===== src/rtl/icache_pkg.sv =====
// Shared CPU types for the instruction cache.
//   word_t          32-bit machine word
//   icache_frame_t  one cache frame {valid, tag, data}
//   icachef_t       instruction address split {tag, idx, bytoff}
//   ic_state_t      cache controller state {IDLE, FETCH}
// The cache geometry (IC_SETS) lives here so the frame and address-split
// types share the widths that the cache module is built with.
package icache_pkg;

    typedef logic [31:0] word_t;

    localparam int IC_SETS  = 16;
    localparam int IC_IDX   = $clog2(IC_SETS);
    localparam int IC_TAG_W = 30 - IC_IDX;

    typedef struct packed {
        logic                valid;
        logic [IC_TAG_W-1:0] tag;
        word_t               data;
    } icache_frame_t;

    typedef struct packed {
        logic [IC_TAG_W-1:0] tag;
        logic [IC_IDX-1:0]   idx;
        logic [1:0]          bytoff;
    } icachef_t;

    typedef enum logic {
        IDLE  = 1'b0,
        FETCH = 1'b1
    } ic_state_t;

endpackage


===== src/rtl/icache_if.sv =====
// Bus interfaces around the instruction cache.
//   icache_if      fetch-stage request: imemREN/imemaddr from fetch,
//                  ihit/imemload back from the cache.
//                  master = fetch stage, slave = cache.
//   icache_mem_if  fill path to the memory arbiter: iREN/iaddr from the
//                  cache, iwait/iload back from memory.
//                  master = cache, slave = memory controller.
interface icache_if;
    import icache_pkg::*;

    logic  imemREN;
    word_t imemaddr;
    logic  ihit;
    word_t imemload;

    modport master (output imemREN, output imemaddr, input  ihit, input  imemload);
    modport slave  (input  imemREN, input  imemaddr, output ihit, output imemload);
endinterface

interface icache_mem_if;
    import icache_pkg::*;

    logic  iREN;
    word_t iaddr;
    logic  iwait;
    word_t iload;

    modport master (output iREN, output iaddr, input  iwait, input  iload);
    modport slave  (input  iREN, input  iaddr, output iwait, output iload);
endinterface


===== src/rtl/icache.sv =====
// Direct-mapped instruction cache with single-word fills.
// Hits are answered combinationally in IDLE; a miss latches the word
// address and runs one fill from memory in FETCH, after which the same
// address is answered as a hit.
// Ports:
//   CLK      system clock, rising edge
//   nRST     asynchronous active-low reset
//   fetch    icache_if.slave     (imemREN, imemaddr -> ihit, imemload)
//   mem      icache_mem_if.master (iREN, iaddr <- iwait, iload)
//   hitcnt   number of hits served (wraps)
//   misscnt  number of fills started (wraps)
module icache
    import icache_pkg::*;
#(
    parameter int SETS = IC_SETS   // must match the package geometry
) (
    input  logic  CLK,
    input  logic  nRST,
    icache_if.slave      fetch,
    icache_mem_if.master mem,
    output word_t hitcnt,
    output word_t misscnt
);

    icache_frame_t frames [SETS];
    ic_state_t     state;
    word_t         missaddr;
    logic          ren;

    icachef_t      req;
    icachef_t      fill;
    icache_frame_t sel;
    logic          hit;
    logic          unused_bytoff;

    assign req  = icachef_t'(fetch.imemaddr);
    assign fill = icachef_t'(missaddr);
    assign sel  = frames[req.idx];

    // Instruction fetch is word granular; the byte offset never matters.
    assign unused_bytoff = ^{req.bytoff, fill.bytoff};

    assign hit = (state == IDLE) && fetch.imemREN && sel.valid && (sel.tag == req.tag);

    assign fetch.ihit     = hit;
    assign fetch.imemload = sel.data;

    // Fill request comes straight from registers so it cannot glitch
    // while the fill is in progress.
    assign mem.iREN  = ren;
    assign mem.iaddr = missaddr;

    always_ff @(posedge CLK or negedge nRST) begin
        if (!nRST) begin
            state    <= IDLE;
            ren      <= 1'b0;
            missaddr <= '0;
            hitcnt   <= '0;
            misscnt  <= '0;
            for (int i = 0; i < SETS; i++) begin
                frames[i] <= '0;
            end
        end else begin
            case (state)
                IDLE: begin
                    if (hit) begin
                        hitcnt <= hitcnt + 32'd1;
                    end else if (fetch.imemREN) begin
                        missaddr <= {req.tag, req.idx, 2'b00};
                        misscnt  <= misscnt + 32'd1;
                        ren      <= 1'b1;
                        state    <= FETCH;
                    end
                end
                FETCH: begin
                    // The latched miss address drives the write; the live
                    // fetch address may already have moved on.
                    if (!mem.iwait) begin
                        frames[fill.idx] <= {1'b1, fill.tag, mem.iload};
                        ren              <= 1'b0;
                        state            <= IDLE;
                    end
                end
                default: state <= IDLE;
            endcase
        end
    end

endmodule


===== src/flat_wrapper.sv =====
// flat-port wrapper written by rule: the top's interface ports become plain ports
module icache_flat import icache_pkg::*;
#(
    parameter int SETS = IC_SETS                                     
)
  (CLK, nRST, hitcnt, misscnt, fetch_imemREN, fetch_imemaddr, fetch_ihit, fetch_imemload, mem_iREN, mem_iaddr, mem_iwait, mem_iload);
  icache_if fetch_i ();
  icache_mem_if mem_i ();
  input  logic CLK;
  input  logic nRST;
  output word_t hitcnt;
  output word_t misscnt;
  input wire logic [$bits(fetch_i.imemREN)-1:0] fetch_imemREN;
  input wire logic [$bits(fetch_i.imemaddr)-1:0] fetch_imemaddr;
  output wire logic [$bits(fetch_i.ihit)-1:0] fetch_ihit;
  output wire logic [$bits(fetch_i.imemload)-1:0] fetch_imemload;
  output wire logic [$bits(mem_i.iREN)-1:0] mem_iREN;
  output wire logic [$bits(mem_i.iaddr)-1:0] mem_iaddr;
  input wire logic [$bits(mem_i.iwait)-1:0] mem_iwait;
  input wire logic [$bits(mem_i.iload)-1:0] mem_iload;
  assign fetch_i.imemREN = fetch_imemREN;
  assign fetch_i.imemaddr = fetch_imemaddr;
  assign fetch_ihit = fetch_i.ihit;
  assign fetch_imemload = fetch_i.imemload;
  assign mem_iREN = mem_i.iREN;
  assign mem_iaddr = mem_i.iaddr;
  assign mem_i.iwait = mem_iwait;
  assign mem_i.iload = mem_iload;
  icache #(.SETS(SETS)) u_core (.CLK(CLK), .nRST(nRST), .fetch(fetch_i), .mem(mem_i), .hitcnt(hitcnt), .misscnt(misscnt));
endmodule

===== config.mk =====
export PLATFORM = ihp-sg13g2
export DESIGN_NAME = icache_flat
export DESIGN_NICKNAME = d
export VERILOG_FILES = /design/src/rtl/icache_pkg.sv /design/src/rtl/icache_if.sv /design/src/rtl/icache.sv /design/src/flat_wrapper.sv
export SDC_FILE = /design/constraint.sdc
export NUM_CORES = 1
export LEC_CHECK = 0
export BUFFER_PORTS_ARGS = -buffer_cell sg13g2_buf_2
export CAP_MARGIN = 20
export CORE_MARGIN = 24
export CORE_UTILIZATION = 40
export DETAILED_ROUTE_END_ITERATION = 6
export GPL_TIMING_DRIVEN = 0
export PLACE_DENSITY = 0.68
export SETUP_SLACK_MARGIN = 0.3
export SLEW_MARGIN = 10
export SYNTH_ARGS = -nofsm -noshare
export SYNTH_HDL_FRONTEND = slang
export SYNTH_SLANG_ARGS = --single-unit

===== constraint.sdc =====
create_clock -name CLK -period 5.2 [get_ports CLK]
set_input_delay 1.04 -clock CLK [delete_from_list [all_inputs] [get_ports CLK]]
set_output_delay 1.04 -clock CLK [all_outputs]
set_load 0.01 [all_outputs]

-- Word level (Yosys, flattened, before mapping)
Index checks and enable logic that the tools add are counted.
W data, S select, Z words.
- flip-flop bits (word level): 1040
- output and inout bits: 130
- logic and storage cells: 89
- muxes and demuxes: 14
- $lt $le $gt $ge: 3
- reductions and logical operators: 8
- $add $sub $neg: 2
- equality and inequality tests: 4
- bitwise gates (word level): 5
- operator list (kind ; number):
    $bwmux W944 ; 1
    $bmux W59 S4 ; 1
    $demux W59 S4 ; 1
    $mux W59 ; 3
    $add A32 B1 Y32 const B ; 2
    $eq A26 B26 Y1 ; 1
    $ge A5 B5 Y1 const B ; 2
    $not A4 Y5 ; 2
    $mux W1 ; 6
    $ne A2 B2 Y1 const B ; 3
    $reduce_and A3 Y1 ; 2
    $lt A5 B1 Y1 const B ; 1
    $logic_and A1 B1 Y1 ; 4
    $pmux W1 S2 ; 2
    $reduce_and A2 Y1 ; 2
    $not A1 Y1 ; 3

-- Depth between registers and ports, before layout
Gate-level depths: netlist of run 1.
- depth in word-level cells: 8
- depth in mapped cells: 16
- gate-level depth less buffers: 9

-- Worst setup path after synthesis of run 1
Ideal clock, no wire load.
- path kind: input to output
- start point: input port fetch_imemaddr[2]
- end point: output port fetch_imemload[18]
- arrival: 2.444 ns
- stages on the path: 9
- setup slack: 1.716 ns
- path buffers: 7
- data required time: 4.160 ns
- cell sequence: buf_8 -> buf_16 -> buf_8 -> buf_8 -> buf_2 -> buf_1 -> buf_1 -> mux4_1 -> mux4_1
- longest elaborated chain between the ends: 4
- ends and longest elaborated chain (what ; line ; RTL):
    from (decl) ; flat_wrapper.sv:14 ; input wire logic [$bits(fetch_i.imemaddr)-1:0] fetch_imemaddr;
    $not A4 Y5 (not written as such) ; icache.sv:38 ; assign sel = frames[req.idx];
    $bmux W59 S4 ; icache.sv:38 ;
    $mux W59 (not written as such) (2 in series) ; icache.sv:38 ;
    to (decl) ; flat_wrapper.sv:16 ; output wire logic [$bits(fetch_i.imemload)-1:0] fetch_imemload;
No other way between the ends. The select of a mux whose other input is x is not followed.

-- Worst setup path in the final report of run 1
- start point: input port fetch_imemaddr[4]
- end point: output port fetch_ihit
- longest elaborated chain between the ends: 6
- elaborated cells between the ends (all ways): 7
- classes of those cells: eq/ne (1); mux (3); bitwise (1); reduce/logical (2)
- ends and longest elaborated chain (what ; line ; RTL):
    $not A4 Y5 (not written as such) (*) ; icache.sv:38 ;
    $bmux W59 S4 (*) ; icache.sv:38 ;
    $mux W59 (not written as such) (*) (2 in series) ; icache.sv:38 ;
    $eq A26 B26 Y1 or $logic_and A1 B1 Y1 (tied branches) ; icache.sv:43 ; assign hit = (state == IDLE) && fetch.imemREN && sel.valid && (sel.tag == req.tag);
    $logic_and A1 B1 Y1 (*) ; icache.sv:43 ;
    to (decl) ; flat_wrapper.sv:15 ; output wire logic [$bits(fetch_i.ihit)-1:0] fetch_ihit;
Mark *: on every way between the ends. The rest lies on a longest branch, timed or not. The select of a mux whose other input is x is not followed.

==> summary.txt, run 1 <==
status - finished with violations
failing checks - max-fanout violations
1st-iter DRT viols - 1715
Lkg Pwr - 8042 nW
hold_ws - 0.2776 ns
max-fanout violation count - 2
Final Hold Fails - 0
clock root buffer - buf_16
clock transition at the registers of the reported paths - 0.02 ns
Worst Tran Pin Value - 0.5892 ns
number of iterations in the first detailed-routing pass - 5
Rows - 122
vias in the first global route - 31230
layout overhead on the synthesized area - 14.71%
Primary FF master, synth - dfrbpq_1
Post-synth top cells - dfrbpq_1, mux2_1, buf_1, mux4_1, xor2_1
CP endpoint kind - output pin
via/cell ratio - 7.514
layout cell share with drive strength beyond 1 - 12.14%
CP Cell Sequence - buf_8 -> buf_16 -> buf_4 -> buf_16 -> buf_2 -> buf_8 -> buf_4 -> buf_8 -> buf_2 -> mux2_1 -> xnor2_1 -> nand3_1 -> or4_1 -> nor3_2 -> buf_8 -> buf_4 -> buf_2
Pins Over Slew Limit - 0
Syn Area/Cell - 28.29 µm²
number of routed nets with antenna violations - 0
Final Cycle Share - 91.94%
Routed Metal2 length - 101700 µm
Avg WL per Cell - 53.05 µm
cell area power density - 280.7 mW/mm²
Final Net Count - 3906
Critical Path Max Stage Delay - 0.31 ns
final core occ - 46.48%
max_cap viols - 0
Max Fclk - 209.2 MHz
total grt overflow - 0
crit-path most repeated cell - buf_8
first-pass GRT wire length - 284300 µm
die footprint - 0.2651 mm²
post-layout min period - 4.781 ns
initial antenna violation count - 1
# Taps - 0
Die Y - 514.9 µm
WL final - 203800 µm
Die W - 514.9 µm
register area share after synthesis - 58.44%
via count - 28870
normalized max-slew margin - 76.50%
min-delay worst type - flop to flop
Metal4 WL - 5102 µm
post-detail-place hpwl - 152000 µm
largest area contributor in the netlist - dfrbpq_1
Synth area leaders - dfrbpq_1, mux2_1, mux4_1
Setup CP Type - input port to output pin
Max rail drop VDD - 4.643 mV
RSZ-0062 raised after global routing - false
DRC viols - 0
IO Count - 198
Worst Path Max Fanout - 8
port buffer count - 152
CORE AREA - 0.2152 mm²
fillers - 11280
post-synth cell types - 38
CTS sink cnt - 1040
GP Congestion - 0.4887
Worst EP required - 4.16 ns
Post-Route Skew - 0.01524 ns
Yosys top cell area share - 58.44%
Warnings, synthesis - 1
H-tree depth - 5
Metal3 wire length - 96740 µm
GRT Total Usage - 9.699%
cell count after synthesis - 3082
Post-Place Setup Slack - -0.9157 ns
# setup viols final - 0
most frequent cell after synthesis - dfrbpq_1
hold_buf cts - 0
Initial Utilization - 40.52%
final worst setup slack - 0.4191 ns
CP Data Arrival Time - 3.74 ns
Synth Register Bits - 1040
clk buf depth - 4
TritonCTS clock tree - built
largest net degree at the start of global routing - 17
slowest stage cell, crit path - or4_1
CTS Buf Count - 179
Mapped Area - 0.08718 mm²
CP Launch Type - input port
Clock Latency Late Sink - 0.42 ns
registers in the layout, indices dropped and copies added, names as in the netlist:
name,cells
u_core.mem.iREN,1
u_core.misscnt,32
u_core.state,1
u_core.frames,944
u_core.hitcnt,32
u_core.mem.iaddr,30
layout by cell type, fill, tap and decap left out, types with 22 or more instances in the layout:
| cell | count |
|---|---|
| dfrbpq_1 | 1040 |
| mux2_1 | 1028 |
| buf_1 | 665 |
| mux4_1 | 260 |
| buf_2 | 201 |
| buf_16 | 188 |
| xor2_1 | 48 |
| xnor2_1 | 43 |
| nand2_1 | 33 |
| nor3_1 | 32 |
| nor2_1 | 32 |
| buf_8 | 31 |
| inv_1 | 27 |
| nand2b_1 | 26 |
| buf_4 | 23 |
| nand4_1 | 22 |
power breakdown:
part           internal [mW]  switching (mW)
Sequential              15.2            1.08
Combinational           2.67            1.54
Clock                   5.07            2.53
layout make-up:
| type | instances | area [µm²] | area share, % |
|---|---|---|---|
| clock buffers | 181 | 8210 | 8.210 |
| diodes | 4 | 21.77 | 0.02177 |
| inverters | 28 | 154.2 | 0.1542 |
| repair buffers | 574 | 4567 | 4.567 |
| multi-input cells | 1660 | 32620 | 32.62 |
| flip-flops and latches | 1040 | 50950 | 50.95 |
| tie cells | 2 | 14.52 | 0.01451 |
| plain buffers | 353 | 3466 | 3.465 |
metal layers:
layer	track usage, %	share of wire, %
Metal5	0.02414	0.12
Metal4	0.3124	2.5
Metal3	16.72	47
Metal2	22.23	50
cell families after synthesis:
kind of cell	share of synthesized area, %
muxes	32.76
DFF	58.44
buffers and inverters	4.131
and+or+nand+nor	2.849
xor gates and xnor gates	1.515
AOI/OAI and AO/OA	0.2974
other	0.008325
worst paths after layout:
| check | startpoint | to | slack, ns | depth (start not counted) |
|---|---|---|---|---|
| max | fetch_imemaddr[4] | fetch_ihit | 0.42 | 17 |
| min | u_core.hitcnt[31] | u_core.hitcnt[31] | 0.28 | 1 |
| max reg2reg | u_core.frames[352] | u_core.mem.iaddr[24] | 2.42 | 12 |
| min reg2reg | u_core.hitcnt[31] | u_core.hitcnt[31] | 0.28 | 1 |
| max in group asynchronous | nRST | u_core.frames[870] | 2.75 | 6 |
| min in group asynchronous | nRST | u_core.frames[890] | 1.43 | 3 |
worst max-delay path: cells and delay by family:
kind                      cells  cell delay, ns
xor gates and xnor gates      1            0.17
buffers and inverters        12            1.62
muxes                         1            0.23
and+or+nand+nor               3            0.67
stage by stage:
stage	setup TNS (ns)	std cells	power (mW)	instance area (µm²)
floorplan	0	3083	19.04	87190
global placement	-8799.42	3235	20.83	88570
detailed placement	-25.80	3657	20.48	91630
CTS	0	3838	28.03	99950
global route	0	3838	28.85	99980
finish	0	3842	28.07	100000
timing repair:
action | in CTS | in global routing
pin swaps | 0 | 0
setup buffers | 0 | 0
setup endpoints to repair | 56 | 27
gates resized for setup | 39 | 10
Power figures use the tool's default switching activity.
==> run 2, diff against run 1 <==
Settings changed: GPL_TIMING_DRIVEN 0 to default, SKIP_CTS_REPAIR_TIMING from default to 1.
==> summary.txt, run 2 (synthesized netlist as in run 1, its figures left out) <==
final worst setup slack - 0.7255 ns (+0.3064 ns)
hold path start - u_core.misscnt[31]
hold_ws - 0.2785 ns (+0.0008790 ns)
initial antenna violation count - 0 (-1)
first-pass GRT wire length - 244300 µm (-14%)
layout cell share with drive strength beyond 1 - 11.55% (-0.59 points)
post-placement cell area - 0.08969 mm² (-2.1%)
GRT Total Usage - 7.946% (-1.8 points)
total grt overflow - 0 (unchanged)
clock transition at the registers of the reported paths - 0.03 ns (about the same)
max_cap viols - 0 (unchanged)
Routed Metal2 length - 83030 µm (-18%)
Worst Path Max Fanout - 8 (unchanged)
Placed Cells incl. Taps - 3490 (-4.6%)
Hold Path End - u_core.misscnt[31]
post-detail-place hpwl - 120600 µm (-21%)
CP endpoint kind - output pin
cell-internal power - 22.86 mW (-0.25%)
Setup CP Type - input port to output pin
CTS sink cnt - 1040 (unchanged)
Metal3 wire length - 81570 µm (-16%)
Worst Tran Pin Value - 0.6380 ns (+0.04879 ns)
min-delay worst type - flop to flop
die footprint - 0.2651 mm² (unchanged)
Final Cycle Share - 86.05% (-5.9 points)
Worst EP required - 4.16 ns (about the same)
P_sw - 4.903 mW (-4.8%)
via count - 26780 (-7.2%)
sw frac - 17.66% (-0.69 points)
CP Data Arrival Time - 3.43 ns (-0.31 ns)
CORE AREA - 0.2152 mm² (unchanged)
worst r2r src - u_core.frames[881]
top flop regs - u_core.frames: 944 flops, u_core.hitcnt: 32 flops, u_core.misscnt: 32 flops
layout overhead on the synthesized area - 12.29%
Die W - 514.9 µm (unchanged)
r2r endpoint - u_core.hitcnt[31]
Finished Cell Area - 0.09790 mm² (-2.1%)
Initial Utilization - 40.52% (unchanged)
Pins Over Slew Limit - 0 (unchanged)
clock root buffer - buf_16
Final Non-Filler Cells - 3671 (-4.5%)
R2R setup slack - 2.75 ns (+0.33 ns)
CP Launch Type - input port
Lkg Pwr - 8121 nW (+0.98%)
Clock Latency Late Sink - 0.41 ns (about the same)
Die Y - 514.9 µm (unchanged)
vias in the first global route - 29970 (-4.0%)
Metal4 WL - 1429 µm (-72%)
Post-Place Setup Slack - 0.6910 ns (+1.607 ns)
1st-iter DRT viols - 1057 (-38%)
H-tree depth - 5 (unchanged)
cell area power density - 283.6 mW/mm² (+1.0%)
post-layout min period - 4.475 ns (-0.3064 ns)
Max Fclk - 223.5 MHz (+6.8%)
Reg with most FFs - u_core.frames
# setup viols final - 0 (unchanged)
Clk network pwr share - 27.2% (about the same)
Final Hold Fails - 0 (unchanged)
most frequent cells in the layout - dfrbpq_1, mux2_1, buf_1
Reg power frac - 58.6% (+0.7 points)
largest net degree at the start of global routing - 17 (unchanged)
IO Count - 198 (unchanged)
max reg flops - 944 (unchanged)
Max rail drop VDD - 7.292 mV (+57%)
failing checks - max-fanout violations
number of iterations in the first detailed-routing pass - 5 (unchanged)
status - finished with violations
number of routed nets with antenna violations - 0 (unchanged)
DRC viols - 0 (unchanged)
via/cell ratio - 7.294 (-2.9%)
RSZ-0062 raised after global routing - false
hold path cells - 1 (unchanged)
TritonCTS clock tree - built
port buffer count - 193 (+27%)
normalized max-slew margin - 74.56% (-1.9 points)
Final Net Count - 3739 (-4.3%)
clk buf depth - 4 (unchanged)
WL final - 166000 µm (-19%)
max-fanout violation count - 1 (-1)
Rows - 122 (unchanged)
R2R depth - 10 (-2)
# diodes - 0 (-4)
Post-Route Skew - 0.01827 ns (+0.003032 ns)
# Taps - 0 (unchanged)
Comb power frac - 14.2% (-0.8 points)
CTS Buf Count - 179 (unchanged)
total negative setup slack - 0 ns (unchanged)
commonest non-fill, non-tap cell in the layout - dfrbpq_1
GP Congestion - 0.4886 (about the same)
Avg WL per Cell - 45.23 µm (-15%)
==> run 2: worst max-delay path by stage <==
stage / from / end / slack [ns] / depth (start not counted)
floorplan: fetch_imemaddr[2] / fetch_imemload[18] / 1.72 / 9
global placement: fetch_imemaddr[2] / fetch_imemload[6] / 0.72 / 10
detailed placement: fetch_imemaddr[2] / fetch_imemload[6] / 0.69 / 10
CTS: fetch_imemaddr[2] / fetch_imemload[6] / 0.69 / 10
global route: fetch_imemaddr[2] / fetch_imemload[6] / 0.55 / 10
finish: fetch_imemaddr[2] / fetch_imemload[6] / 0.73 / 10
==> run 2: layout make-up <==
| type | instances | area [µm²] |
|---|---|---|
| Timing Repair Buffer | 760 | 5946 |
| Multi-Input combinational cell | 1660 | 32620 |
| Sequential cell | 1040 | 50950 |
| Inverter | 28 | 154.2 |
| Tie cell | 2 | 14.52 |
| Clock buffer | 181 | 8210 |
| Fill cell | 11480 | 117300 |
==> run 2: routing by layer <==
layer / track usage (%) / up-vias / share of wire, %
Metal2: 17.85 / 13030 / 50
Metal5: 0 / - / 0.0054
Metal1: - / 13520 / -
Metal4: 0.02953 / 2 / 0.86
Metal3: 14.19 / 218 / 49
==> run 2: stage by stage <==
stage / utilization [%] / power [mW]
after floorplan: - / 19.04
after global placement: 41.68 / 20.18
after detailed placement: 41.68 / 20.28
after CTS: 45.50 / 27.81
after global routing: 45.50 / 28.65
final: 45.50 / 27.77
==> run 2: critical path, cell delays in order <==
cell,delay (ns)
buf_2,0.15
buf_2,0.19
buf_1,0.22
buf_1,0.30
buf_1,0.32
buf_1,0.23
buf_1,0.33
mux4_1,0.33
mux4_1,0.22
buf_2,0.10
==> run 2: power by group through the flow <==
| stage | Clock [mW] | Combinational, mW | Sequential (mW) |
|---|---|---|---|
| after floorplan | 0 | 3.11 | 15.9 |
| after global placement | 0 | 3.87 | 16.3 |
| after detailed placement | 0 | 3.94 | 16.3 |
| after CTS | 7.57 | 3.97 | 16.3 |
| after global routing | 7.87 | 4.27 | 16.5 |
| final | 7.56 | 3.93 | 16.3 |
==> run 3, diff against run 2 <==
Settings changed: PLACE_DENSITY 0.68 to 0.7.
Clock period 5.2 ns to 3.7 ns, I/O delays scaled along.
==> summary.txt, run 3 (synthesized netlist as in run 1, its figures left out) <==
status - finished with violations
failing checks - max-fanout violations
Avg WL per Cell - 45.30 µm (+0.15%)
Post-Place Setup Slack - 0.1741 ns (-0.5169 ns)
Worst Path Max Fanout - 8 (unchanged)
CTS Buf Count - 179 (unchanged)
total grt overflow - 0 (unchanged)
r2r endpoint - u_core.hitcnt[12]
CTS sink cnt - 1040 (unchanged)
clock transition at the registers of the reported paths - 0.03 ns (about the same)
min-delay worst type - flop to flop
Clock Latency Late Sink - 0.41 ns (about the same)
clk buf depth - 4 (unchanged)
post-detail-place hpwl - 123300 µm (+2.2%)
uppermost layer routed - Metal5
via count - 26950 (+0.65%)
Worst EP required - 2.96 ns (-1.20 ns)
R2R setup slack - 1.42 ns (-1.33 ns)
final core occ - 45.82% (+0.32 points)
Setup CP Type - input port to output pin
vias in the first global route - 30360 (+1.3%)
FF+latch area - 0.05095 mm² (unchanged)
Die Y - 514.9 µm (unchanged)
number of iterations in the first detailed-routing pass - 5 (unchanged)
hold path cells - 1 (unchanged)
cell area power density - 396.3 mW/mm² (+40%)
layout overhead on the synthesized area - 13.09%
largest net degree at the start of global routing - 17 (unchanged)
# setup viols final - 0 (unchanged)
R2R depth - 10 (unchanged)
Routed Metal2 length - 84990 µm (+2.4%)
commonest non-fill, non-tap cell in the layout - dfrbpq_1
# Taps - 0 (unchanged)
max reg flops - 944 (unchanged)
Finished Cell Area - 0.09859 mm² (+0.71%)
Placed Cells incl. Taps - 3527 (+1.1%)
RSZ-0062 raised after global routing - true
GRT Total Usage - 7.984% (+0.038 points)
layout cell share with drive strength beyond 1 - 13.99% (+2.4 points)
Reg with most FFs - u_core.frames
worst r2r src - u_core.frames[529]
1st-iter DRT viols - 1126 (+6.5%)
DRC viols - 0 (unchanged)
Metal3 wire length - 81500 µm (about the same)
Rows - 122 (unchanged)
WL final - 168100 µm (+1.2%)
Worst Tran Pin Value - 0.8244 ns (+0.1865 ns)
CP Launch Type - input port
CP endpoint kind - output pin
Final Hold Fails - 0 (unchanged)
total power - 39.07 mW (+41%)
Hold Path End - u_core.misscnt[31]
IO Count - 198 (unchanged)
Metal4 WL - 1549 µm (+8.4%)
total negative setup slack - 0 ns (unchanged)
max-fanout violation count - 1 (unchanged)
max_cap viols - 0 (unchanged)
post-layout min period - 3.394 ns
Lkg Pwr - 8105 nW (-0.19%)
GP Congestion - 0.4942 (+1.1%)
final worst setup slack - 0.3057 ns (-0.4198 ns)
port buffer count - 193 (unchanged)
# diodes - 0 (unchanged)
Multi-input gate area - 0.03262 mm² (unchanged)
H-tree depth - 5 (unchanged)
via/cell ratio - 7.264 (-0.41%)
Max Fclk - 294.6 MHz
top flop regs - u_core.frames: 944 flops, u_core.hitcnt: 32 flops, u_core.misscnt: 32 flops
Post-Route Skew - 0.01264 ns (-0.005633 ns)
Final Non-Filler Cells - 3710 (+1.1%)
CORE AREA - 0.2152 mm² (unchanged)
Die W - 514.9 µm (unchanged)
Final Net Count - 3778 (+1.0%)
TritonCTS clock tree - built
clock root buffer - buf_16
Initial Utilization - 40.52% (unchanged)
normalized max-slew margin - 67.12% (-7.4 points)
post-placement cell area - 0.09031 mm² (+0.69%)
die footprint - 0.2651 mm² (unchanged)
CP Data Arrival Time - 2.65 ns (-0.78 ns)
hold path start - u_core.misscnt[31]
hold_ws - 0.2792 ns (+0.0007160 ns)
Final Cycle Share - 91.74%
Pins Over Slew Limit - 0 (unchanged)
number of routed nets with antenna violations - 0 (unchanged)
first-pass GRT wire length - 245800 µm (+0.63%)
fillers - 11400 (-0.75%)
Max rail drop VDD - 8.578 mV (+18%)
initial antenna violation count - 1 (+1)
most frequent cells in the layout - dfrbpq_1, mux2_1, buf_1
## run 3: changes by cell type in the layout (fill, tap and decap cells not counted)
cell | before | now
inv_2 | 1 | 2
inv_1 | 27 | 26
buf_8 | 1 | 14
buf_4 | 3 | 12
buf_1 | 540 | 485
buf_2 | 216 | 288
## run 3: worst max-delay path, stage by stage
cell and delay (ns):
buf_2 0.18, buf_1 0.21, buf_2 0.22, nor2b_2 0.19, nand3_1 0.13, nand4_1 0.08, nand4_1 0.18, xor2_1 0.13
or4_1 0.27, nor3_2 0.13, buf_8 0.11, buf_2 0.08
## run 3: layout make-up
cell class,count,share of cell area (%)
Clock buffer,181,8.328
Inverter,28,0.1583
Multi-Input combinational cell,1660,33.09
Sequential cell,1040,51.68
Tie cell,2,0.01472
Timing Repair Buffer,799,6.732
## run 3: power by group
| part | switching [mW] | total (mW) | internal [mW] |
|---|---|---|---|
| Combinational | 1.87 | 5.56 | 3.69 |
| Sequential | 1.56 | 22.9 | 21.3 |
| Clock | 3.49 | 10.6 | 7.12 |
## run 3: layer usage
| metal | vias to the layer above | track usage, % |
|---|---|---|
| Metal1 | 13600 | - |
| Metal2 | 13100 | 18.04 |
| Metal3 | 248 | 14.19 |
| Metal4 | 2 | 0.007771 |
| Metal5 | - | 0 |
## run 3: how the worst max path moves through the flow
stage,from,end,slack [ns],cells past startpoint
6_report,fetch_imemaddr[2],fetch_ihit,0.31,12
5_1_grt,fetch_imemaddr[2],fetch_ihit,0.16,12
4_1_cts,fetch_imemaddr[2],fetch_imemload[6],0.15,10
3_5_place_dp,fetch_imemaddr[2],fetch_imemload[6],0.17,10
3_3_place_gp,fetch_imemaddr[2],fetch_imemload[6],0.17,10
2_1_floorplan,fetch_imemaddr[2],fetch_imemload[18],0.82,9
